[config.mk]
export PLATFORM = ihp-sg13g2
export DESIGN_NAME = snn_step_scheduler
export DESIGN_NICKNAME = d
export VERILOG_FILES = /design/src/rtl/snn_step_scheduler.sv
export SDC_FILE = /design/constraint.sdc
export NUM_CORES = 1
export LEC_CHECK = 0
export ABC_CLOCK_PERIOD_IN_PS = 2500
export BUFFER_PORTS_ARGS = -buffer_cell sg13g2_buf_2
export CAP_MARGIN = 20
export CORE_MARGIN = 20
export CORE_UTILIZATION = 29
export CTS_CLUSTER_SIZE = 7
export DETAILED_ROUTE_END_ITERATION = 10
export PLACE_DENSITY = 0.53
export SKIP_CTS_REPAIR_TIMING = 1
export SLEW_MARGIN = 30
export SYNTH_ARGS = -nofsm -noshare
export SYNTH_HDL_FRONTEND = slang
export SYNTH_SLANG_ARGS = --single-unit
[constraint.sdc]
create_clock -name aclk -period 2.5 [get_ports aclk]
set_clock_uncertainty 0.15 [all_clocks]
set_input_delay 0 -clock aclk [delete_from_list [all_inputs] [get_ports aclk]]
set_output_delay 0 -clock aclk [all_outputs]
set_load 0.02 [all_outputs]
[src/rtl/snn_step_scheduler.sv]
// Run sequencer for the SNN neuron block array.
// Walks TS time steps, dispatching blocks 0..T-1 one at a time per step.
module snn_step_scheduler #(
  parameter int N  = 2,
  parameter int T  = 2,
  parameter int TA = ($clog2(T) > 0) ? $clog2(T) : 1,
  parameter int TS = 5,
  parameter int SW = ($clog2(TS) > 0) ? $clog2(TS) : 1
) (
  input  logic          aclk,
  input  logic          aresetn,
  input  logic          start,
  input  logic          abort,
  output logic          cfg_load,
  output logic          blk_go,
  output logic [TA-1:0] blk_sel,
  output logic [SW-1:0] step_idx,
  input  logic [T-1:0]  blk_done,
  output logic          step_tick,
  output logic          busy,
  output logic          done,
  output logic          aborted,
  output logic          err_unexp
);

  typedef enum logic [2:0] {
    S_IDLE,
    S_CFG,
    S_DISPATCH,
    S_WAIT,
    S_FIN
  } state_t;

  localparam logic [TA-1:0] LAST_BLK  = TA'(T - 1);
  localparam logic [SW-1:0] LAST_STEP = SW'(TS - 1);
  // A block array with no neurons has nothing to run.
  localparam bit            N_OK      = (N > 0);

  state_t       state;
  logic [T-1:0] sel_mask;
  logic         hit;
  logic         stray;
  logic         take_start;

  always_comb begin
    sel_mask   = T'(1) << blk_sel;
    hit        = |(blk_done & sel_mask);
    stray      = 1'b0;
    take_start = (state == S_IDLE) && start && N_OK;
    if (state == S_WAIT) begin
      stray = |(blk_done & ~sel_mask);
    end else begin
      stray = |blk_done;
    end
  end

  always_ff @(posedge aclk or negedge aresetn) begin
    if (!aresetn) begin
      state     <= S_IDLE;
      blk_sel   <= '0;
      step_idx  <= '0;
      cfg_load  <= 1'b0;
      blk_go    <= 1'b0;
      step_tick <= 1'b0;
      busy      <= 1'b0;
      done      <= 1'b0;
      aborted   <= 1'b0;
      err_unexp <= 1'b0;
    end else begin
      cfg_load  <= 1'b0;
      blk_go    <= 1'b0;
      step_tick <= 1'b0;
      done      <= 1'b0;
      aborted   <= 1'b0;
      if (take_start) begin
        err_unexp <= 1'b0;
      end
      if (stray) begin
        err_unexp <= 1'b1;
      end
      if (abort && (state != S_IDLE)) begin
        state    <= S_IDLE;
        blk_sel  <= '0;
        step_idx <= '0;
        busy     <= 1'b0;
        aborted  <= 1'b1;
      end else begin
        unique case (state)
          S_IDLE: begin
            if (take_start) begin
              state    <= S_CFG;
              cfg_load <= 1'b1;
              busy     <= 1'b1;
              blk_sel  <= '0;
              step_idx <= '0;
            end
          end
          S_CFG: begin
            state  <= S_DISPATCH;
            blk_go <= 1'b1;
          end
          S_DISPATCH: begin
            state <= S_WAIT;
          end
          S_WAIT: begin
            if (hit) begin
              if (blk_sel != LAST_BLK) begin
                blk_sel <= blk_sel + TA'(1);
                state   <= S_DISPATCH;
                blk_go  <= 1'b1;
              end else if (step_idx != LAST_STEP) begin
                step_idx  <= step_idx + SW'(1);
                blk_sel   <= '0;
                step_tick <= 1'b1;
                state     <= S_DISPATCH;
                blk_go    <= 1'b1;
              end else begin
                state <= S_FIN;
                done  <= 1'b1;
              end
            end
          end
          S_FIN: begin
            state    <= S_IDLE;
            busy     <= 1'b0;
            blk_sel  <= '0;
            step_idx <= '0;
          end
          default: begin
            state <= S_IDLE;
          end
        endcase
      end
    end
  end

endmodule

==> results.py, run 1 <==
metrics = {
    "run_status": {
        "status": "finished clean",
    },
    "placement": {
        "placed_area_sq_um": 1440,
        "placed_cells": 94,
        "dp_hpwl_um": 1790,
        "gp_routability_congestion": 0.470,
        "io_buffers": 16,
    },
    "clocking": {
        "cts_sinks": 14,
        "path_clk_slew_ps": 80,
        "cts_tree": "done",
        "clk_path_buf_depth": 2,
        "root_buffer": "buf_2",
        "clk_latency_ps": 180,
        "cts_buffers": 3,
        "htreeDepth": 1,
    },
    "worst_setup_path": {
        "required_ps": 2410,
        "crit_family": "simple AND/OR/NAND/NOR gates",
        "crit_chain": "buf_1 > or2_1 > nand3b_1 > nand2_1 > a21o_1",
        "r2r_cells": 5,
        "crit_type": "register to register",
        "critPathBufInv": 1,
        "crit_path_top_delay_cell": "dfrbpq_1",
        "end_kind": "register",
        "cp-start-kind": "register",
        "cp.depth": 5,
        "worstReg2RegStart": "state[1]",
        "path_max_fanout": 7,
        "arrival_ps": 1040,
        "startpoint": "state[1]",
        "critPathMaxStageDelay_ps": 210,
    },
    "global_routing": {
        "gr-total-overflow": 0,
        "grt_pass1_vias": 598,
        "grt_usage": 0.0306,
        "grt_max_degree": 9,
        "grt_pass1_wl_um": 3730,
        "grt_antenna_before_repair": 0,
    },
    "synthesis": {
        "synthSimpleGateAreaFrac": 0.290,
        "synth_fp_nets": 82,
        "netlist_area_sq_um": 1300,
        "syn_area_per_cell_sq_um": 17.1,
        "synth_top_area_frac": 0.527,
        "synthDistinctLibCells": 22,
        "synth_top_area_cell": "dfrbpq_1",
        "netlist_instances": 76,
        "seq_area_frac_synth": 0.527,
        "ys_warn_count": 1,
        "synth_mux_area_frac": 0.0279,
        "synth_common_cells": "dfrbpq_1, nand3_1, a21oi_1, nand2_1, o21ai_1",
        "synth_compound_area_frac": 0.113,
        "synth.most_common_cell": "dfrbpq_1",
        "synth-xor-area-share": 0.0112,
        "synth_comb_area_leader": "simple AND/OR/NAND/NOR gates",
        "ys_ff_latch": 14,
        "yosys_most_used_dff": "dfrbpq_1",
        "synth_area_leaders": "dfrbpq_1, nand3_1, a21oi_1",
    },
    "routing": {
        "num_vias": 585,
        "routedWlPerCell_um": 22.0,
        "drt_iter0_drc": 39,
        "drtPass1Iterations": 3,
        "wl_um": 2240,
        "antenna_left": 0,
        "routed_via_density": 5.74,
        "drc_errors": 0,
    },
    "timing": {
        "setup_tns_ps": 0,
        "hold_viol_final": 0,
        "rsz0062_at_grt": "false",
        "min_period_ps": 1130,
        "drv_fanout": 0,
        "drv_slew": 0,
        "tightest_slew_ps": 193,
        "fin_crit_sh": 0.450,
        "setup_viol": 0,
        "fmax_mhz": 888,
        "slew_headroom": 0.923,
    },
    "die": {
        "core_area_sq_um": 4290,
        "n_tap_cell": 0,
        "pin_count": 17,
        "dieWidth_um": 107,
        "rows": 17,
        "start_util": 0.303,
        "die_area_sq_um": 11400,
        "die_h_um": 107,
    },
    "cells_and_area": {
        "final.fill_count": 283,
        "num-nets-final": 110,
        "drive_gt1_frac": 0.245,
        "multiInputGateArea_sq_um": 575,
        "syn2layout_area_growth_pct": 19.4,
        "final_cells": 102,
        "diodes": 0,
        "postLayoutCellArea_sq_um": 1550,
        "regArea_sq_um": 686,
    },
    "flow_run": {
        "drv_cap": 0,
    },
    "hold_path": {
        "min_path_type": "register to register",
        "hold_depth": 1,
        "worstHoldStart": "state[1]",
    },
    "power_and_ir_drop": {
        "p_per_area_nw_per_um2": 324,
        "ir_drop_v": 0.00126,
        "leakage_nw": 177,
    },
}
-- final cells by class --
type                    instances  share of cell area
repair buffers                 24               0.160
inverters                       3              0.0105
flip-flops and latches         14               0.442
multi-input cells              58               0.370
clock buffers                   3              0.0175
-- report_power, final --
part | internal [mW] | switching [mW]
Sequential | 0.331 | 0.0115
Clock | 0.0242 | 0.0445
Combinational | 0.0394 | 0.0524
Total | 0.395 | 0.108
-- routing by layer --
metal   wire length (um)  vias to the layer above  part of all wire  GRT usage
Metal4                23                        0             0.010          0
Metal1                 -                      323                 -          -
Metal5                 0                        -                 0          0
Metal2              1280                      258              0.57     0.0840
Metal3               934                        4              0.42     0.0438
-- through the flow --
step | worst slack, ps | hold WS, ps | util | total power, mW
2_1_floorplan | 1530 | -59.9 | - | 0.405
3_3_place_gp | 1420 | 41.0 | 0.337 | 0.437
3_5_place_dp | 1420 | 38.5 | 0.337 | 0.438
4_1_cts | 1380 | -158 | 0.343 | 0.502
5_1_grt | 1280 | 176 | 0.362 | 0.531
6_report | 1370 | 138 | 0.362 | 0.503
-- final timing paths --
path                       slack [ps]     endpoint
max in group asynchronous        1650      aborted
min in group asynchronous         280  step_idx[2]
hold / removal                    140       blk_go
setup / recovery                 1370      blk_sel
hold reg to reg                   140       blk_go
setup reg to reg                 1370      blk_sel
-- cell families after synthesis --
family                    Yosys count
muxes                               2
AOI/OAI and AO/OA                  15
xor gates and xnor gates            1
DFF                                14
and+or+nand+nor                    40
buffers and inverters               4
-- placed cells by master (no fill, tap or decap) --
cell type      count
nand3_1            7
nor2_1             5
or2_1              2
buf_1              3
nor3_1             2
xor2_1             1
buf_2             19
mux2_1             2
and2_2             1
nor2b_1            3
a21oi_1            6
nand3b_1           3
and2_1             2
o21ai_1            6
nor2_2             1
nand2b_1           3
nand4_1            1
dfrbpq_1          14
nor3_2             2
dlygate4sd3_1      5
nand2_2            2
a21o_1             3
nand2_1            6
inv_1              3
-- flip-flops by register name (all words and copies together) (netlist names) --
register   flops
aborted        1
blk_go         1
blk_sel        1
busy           1
cfg_load       1
done           1
err_unexp      1
state          3
step_idx       3
step_tick      1
-- worst register-to-register path, delay by kind of cell (launching register included) --
family	cells	stage delay, ps
buffers and inverters	1	140
and+or+nand+nor	3	410
AOI/OAI and AO/OA	1	110
DFF	1	210
No activity file was read; power rests on OpenSTA's default activity.
==> inputs of run 2 (changes only) <==
- ABC_CLOCK_PERIOD_IN_PS: 2500 -> 1000
- PLACE_DENSITY: 0.53 -> 0.55
- clock period: 2.5 -> 1 ns (I/O delays scaled with it)
==> run 2 against run 1 <==
  * The run now ends with hold timing unresolved
  * Die area is the same
  * Register-to-register slack lost 1300 ps
  * Setup slack lost 1300 ps
  * Wire length grew 6.9%
  * Cell area grew 5.6%
  * Sequential power grew to 2.5 times the previous value
  * Largest power group unchanged
  * Worst hold slack lost 280 ps
  * Non-clock buffer count grew 11
  * Sequential share of layout area shrank 1.9 points
  * Critical path depth shrank 1
==> results.py, run 2 (synthesized netlist as in run 1, its figures left out) <==
metrics = {
    "run_status": {
        "status": "finished with violations",
        "violations": "hold timing",
    },
    "flow_run": {
        "drv_cap": 0,
    },
    "timing": {
        "fmax_mhz": 1060,
        "fin_crit_sh": 0.948,
        "hold_viol_final": 5,
        "timing.hold.ws_ps": -142,
        "rsz0062_at_grt": "true",
        "drv_fanout": 0,
        "tightest_slew_ps": 139,
        "drv_slew": 0,
        "setup_tns_ps": 0,
        "slew_headroom": 0.944,
        "min_period_ps": 948,
        "setup_viol": 0,
    },
    "clocking": {
        "htreeDepth": 1,
        "cts_tree": "done",
        "clk_latency_ps": 170,
        "cts_buffers": 3,
        "path_clk_slew_ps": 80,
        "clk_path_buf_depth": 2,
        "cts_sinks": 14,
        "root_buffer": "buf_2",
    },
    "worst_setup_path": {
        "path_max_fanout": 7,
        "arrival_ps": 860,
        "required_ps": 910,
        "critPathMaxStageDelay_ps": 240,
        "cp-start-kind": "register",
        "crit_path_top_delay_cell": "dfrbpq_2",
        "end_kind": "register",
        "crit_chain": "and2_2 > nand2_2 > nor3_2 > mux2_1",
        "crit_type": "register to register",
    },
    "global_routing": {
        "grt_max_degree": 9,
        "grt_antenna_before_repair": 0,
        "grt_usage": 0.0297,
        "gr-total-overflow": 0,
        "grt_pass1_vias": 631,
        "grt_pass1_wl_um": 3670,
    },
    "placement": {
        "dp_hpwl_um": 1850,
        "io_buffers": 16,
        "gp_routability_congestion": 0.470,
        "placed_area_sq_um": 1490,
    },
    "power_and_ir_drop": {
        "leakage_nw": 171,
        "power_mw": 1.28,
        "p_per_area_nw_per_um2": 779,
        "ir_drop_v": 0.00459,
    },
    "cells_and_area": {
        "drive_gt1_frac": 0.292,
        "final.fill_count": 286,
        "final_common_cell": "buf_2",
        "diodes": 0,
        "postLayoutCellArea_sq_um": 1640,
        "largestRegisters": "state (3), step_idx (3)",
        "layout_common_cells": "buf_2, buf_1, dfrbpq_1, nand3_1",
        "syn2layout_area_growth_pct": 26.1,
        "num-nets-final": 121,
    },
    "die": {
        "die_h_um": 107,
        "dieWidth_um": 107,
        "core_area_sq_um": 4290,
        "pin_count": 17,
        "n_tap_cell": 0,
        "die_area_sq_um": 11400,
        "start_util": 0.303,
        "rows": 17,
    },
    "hold_path": {
        "min_path_type": "input pin to register",
    },
    "routing": {
        "drtPass1Iterations": 4,
        "drc_errors": 0,
        "drt_iter0_drc": 31,
        "antenna_left": 0,
        "wl_um": 2400,
        "routed_via_density": 5.51,
        "routedWlPerCell_um": 21.2,
        "num_vias": 623,
    },
}
run 2: power breakdown:
group,internal (mW),switching [mW]
Clock,0.0605,0.108
Sequential,0.833,0.0319
Combinational,0.110,0.134
run 2: final timing paths:
| path | cells after the start | startpoint | to | slack (ps) |
|---|---|---|---|---|
| max | 4 | state[0] | step_idx[0] | 50 |
| min | 2 | abort | aborted | -140 |
| max reg2reg | 4 | state[0] | step_idx[0] | 50 |
| min reg2reg | 1 | state[2] | state[0] | 150 |
| max in group asynchronous | 3 | aresetn | state[1] | 220 |
| min in group asynchronous | 2 | aresetn | blk_sel | 280 |
run 2: through the flow:
stage	util	worst slack, ps	instances	hold WS [ps]
floorplan	-	28.7	76	-59.9
global placement	0.347	41.4	99	41.8
detailed placement	0.347	21.5	99	41.5
CTS	0.353	0.177	102	-158
global route	0.383	-21.1	113	-144
finish	0.383	52.5	113	-142
run 2: critical path, delay by kind of cell, from the launching register on:
family / cells / cell delay [ps]
simple gates: 3 / 340
mux: 1 / 110
flops: 1 / 240
run 2: routing by layer:
metal | up-vias | global-route usage | wire length, um
Metal1 | 347 | - | -
Metal2 | 272 | 0.0823 | 1450
Metal3 | 4 | 0.0418 | 936
Metal4 | 0 | 0 | 12
Metal5 | - | 0 | 0
run 2: layout make-up:
class | count | area (sq um) | area share
Inverter | 3 | 16.3 | 0.00996
Clock buffer | 3 | 27.2 | 0.0166
Multi-Input combinational cell | 58 | 579 | 0.353
Sequential cell | 14 | 693 | 0.423
Timing Repair Buffer | 35 | 325 | 0.198
==> inputs of run 3 (changes only) <==
- ABC_AREA: not set -> 1
- CORE_MARGIN: 20 -> 24
==> run 3 against run 2 <==
  * The run ends with setup timing unresolved
  * Sequential cell count stayed put
  * Cell area is 3.9% higher
  * First-iteration DRC count is 35% lower
==> results.py, run 3 <==
metrics = {
    "run_status": {
        "status": "finished with violations",
        "violations": "setup timing",
    },
    "synthesis": {
        "ys_warn_count": 1,
        "synth_area_leaders": "dfrbpq_1, nand2_1, nor2_1",
        "yosys_most_used_dff": "dfrbpq_1",
        "netlist_area_sq_um": 1200,
        "synth.most_common_cell": "nand2_1",
        "synth_fp_nets": 82,
        "syn_area_per_cell_sq_um": 15.8,
        "synth_common_cells": "nand2_1, dfrbpq_1, inv_1, nor2_1",
        "netlist_instances": 76,
        "seq_area_frac_synth": 0.573,
        "synth_top_area_frac": 0.573,
        "ys_ff_latch": 14,
        "synthDistinctLibCells": 17,
        "synth_top_area_cell": "dfrbpq_1",
    },
    "global_routing": {
        "top_usage_layer": "Metal2",
        "grt_usage": 0.0277,
        "use_metal3": 0.0482,
        "gr-total-overflow": 0,
        "grt.metal2_usage": 0.0645,
        "grt_antenna_before_repair": 0,
        "grt_pass1_vias": 621,
        "metal4_usage": 0,
        "grt_pass1_wl_um": 3800,
        "grt_max_degree": 9,
    },
    "worst_setup_path": {
        "critPathBufInv": 4,
        "cp-start-kind": "input pin",
        "reg2reg_slack_ps": -60,
        "crit_top_cell": "buf_2",
        "crit_type": "input pin to register",
        "end_kind": "register",
        "critPathMaxStageDelay_ps": 370,
        "r2r_cells": 7,
        "r2r_end": "blk_sel",
        "worstReg2RegStart": "state[2]",
        "arrival_ps": 1010,
        "crit_chain": "buf_2 > dlygate4sd3_1 > inv_1 > nor2b_2 > a21oi_2 > buf_2 > nand4_1 > nand2_1",
        "crit_path_top_delay_cell": "dlygate4sd3_1",
        "required_ps": 920,
        "cp.depth": 8,
        "crit_family": "buffers and inverters",
        "path_max_fanout": 5,
        "crit_end": "step_idx[1]",
        "startpoint": "abort",
    },
    "power_and_ir_drop": {
        "leakage_nw": 142,
        "ir_drop_v": 0.0156,
        "combPwrFrac": 0.357,
        "p_switching_mw": 0.552,
        "cell_internal_pwr_mw": 1.30,
        "seqPwrFrac": 0.542,
        "p_clk_frac": 0.101,
        "p_per_area_nw_per_um2": 1090,
        "p_sw_frac": 0.298,
        "power_mw": 1.85,
    },
    "cells_and_area": {
        "syn2layout_area_growth_pct": 42.3,
        "final_common_cell": "buf_2",
        "layout_common_cells": "buf_2, buf_1, nand2_1, dfrbpq_1, inv_1",
        "fin_util": 0.441,
        "postLayoutCellArea_sq_um": 1700,
        "num-nets-final": 130,
        "final.fill_count": 246,
        "diodes": 0,
        "largestRegisters": "state (3), step_idx (3)",
        "drive_gt1_frac": 0.366,
    },
    "die": {
        "rows": 16,
        "core_area_sq_um": 3860,
        "die_area_sq_um": 12600,
        "n_tap_cell": 0,
        "pin_count": 17,
        "dieWidth_um": 112,
        "start_util": 0.310,
        "die_h_um": 112,
    },
    "clocking": {
        "path_clk_slew_ps": 80,
        "cts_buffers": 3,
        "root_buffer": "buf_2",
        "htreeDepth": 1,
        "cts_sinks": 14,
        "cts_tree": "done",
        "clk_latency_ps": 180,
        "clk_path_buf_depth": 2,
    },
    "routing": {
        "routedWlPerCell_um": 20.4,
        "num_vias": 629,
        "drtPass1Iterations": 4,
        "drc_errors": 0,
        "drt_iter0_drc": 20,
        "routed_via_density": 5.11,
        "antenna_left": 0,
        "wl_um": 2510,
    },
    "timing": {
        "fmax_mhz": 915,
        "hold_viol_final": 0,
        "drv_slew": 0,
        "tightest_slew_ps": 177,
        "rsz0062_at_grt": "true",
        "drv_fanout": 0,
        "setup_tns_ps": -400,
        "layout_setup_ws_ps": -92.5,
        "setup_viol": 6,
        "fin_crit_sh": 1.09,
        "slew_headroom": 0.929,
        "min_period_ps": 1090,
    },
    "placement": {
        "dp_hpwl_um": 1910,
        "place_worst_setup_slack_ps": -76.1,
        "gp_routability_congestion": 0.487,
        "placed_area_sq_um": 1500,
        "io_buffers": 16,
    },
    "hold_path": {
        "min_path_type": "input pin to register",
    },
    "flow_run": {
        "drv_cap": 0,
    },
}
[run 3: cell count changes after synthesis, moves of 3 or more]
cell      delta
nor2_1       +3
nand4_1      +3
a21oi_1      -3
inv_1        +5
nand3b_1     -3
nand2_1     +12
a21o_1       -3
[run 3: cell type report]
cell class / instances / area [sq um] / share of cell area
Timing Repair Buffer: 43 / 406 / 0.239
Clock buffer: 4 / 34.5 / 0.0202
Inverter: 9 / 50.8 / 0.0298
Sequential cell: 14 / 695 / 0.408
Multi-Input combinational cell: 53 / 517 / 0.304
[run 3: cell families after synthesis]
| kind of cell | share of synthesized area |
|---|---|
| AND/OR/NAND/NOR | 0.300 |
| flip-flops | 0.573 |
| XOR/XNOR | 0.0121 |
| AO/OA/AOI/OAI | 0.0727 |
| buffers and inverters | 0.0424 |
[run 3: worst min-delay path by stage]
stage                           start  slack (ps)        to  cells after the start
after floorplan               aresetn         -50   aborted                      0
after global placement          start          40  cfg_load                      3
after detailed placement        start          50  cfg_load                      3
after CTS                       start        -150  cfg_load                      3
after global routing      blk_done[0]          30    blk_go                      5
final                     blk_done[0]          30    blk_go                      5
[run 3: power by group through the flow]
stage	clock network (mW)	logic, mW	registers, mW
2_1_floorplan	0	0.259	1.07
3_3_place_gp	0	0.578	1.02
3_5_place_dp	0	0.581	1.02
4_1_cts	0.197	0.585	0.997
5_1_grt	0.217	0.740	1.02
6_report	0.187	0.661	1.00
[run 3: through the flow]
stage / instances / hold WS [ps]
finish: 123 / 29.9
global route: 123 / 29.5
detailed placement: 112 / 48.6
global placement: 112 / 41.4
floorplan: 76 / -53.0
CTS: 116 / -153
[run 3: worst register-to-register path: stages (launching register included)]
cell and delay (ps):
dfrbpq_2 220, inv_2 30, nand3_1 150, nor2b_2 90, a21oi_2 90, buf_2 110
a21oi_1 80, nor2b_1 40
[run 3: per-layer routing]
layer	up-vias	routed length, um
Metal5	-	0
Metal4	0	18
Metal3	4	1120
Metal2	269	1370
Metal1	356	-
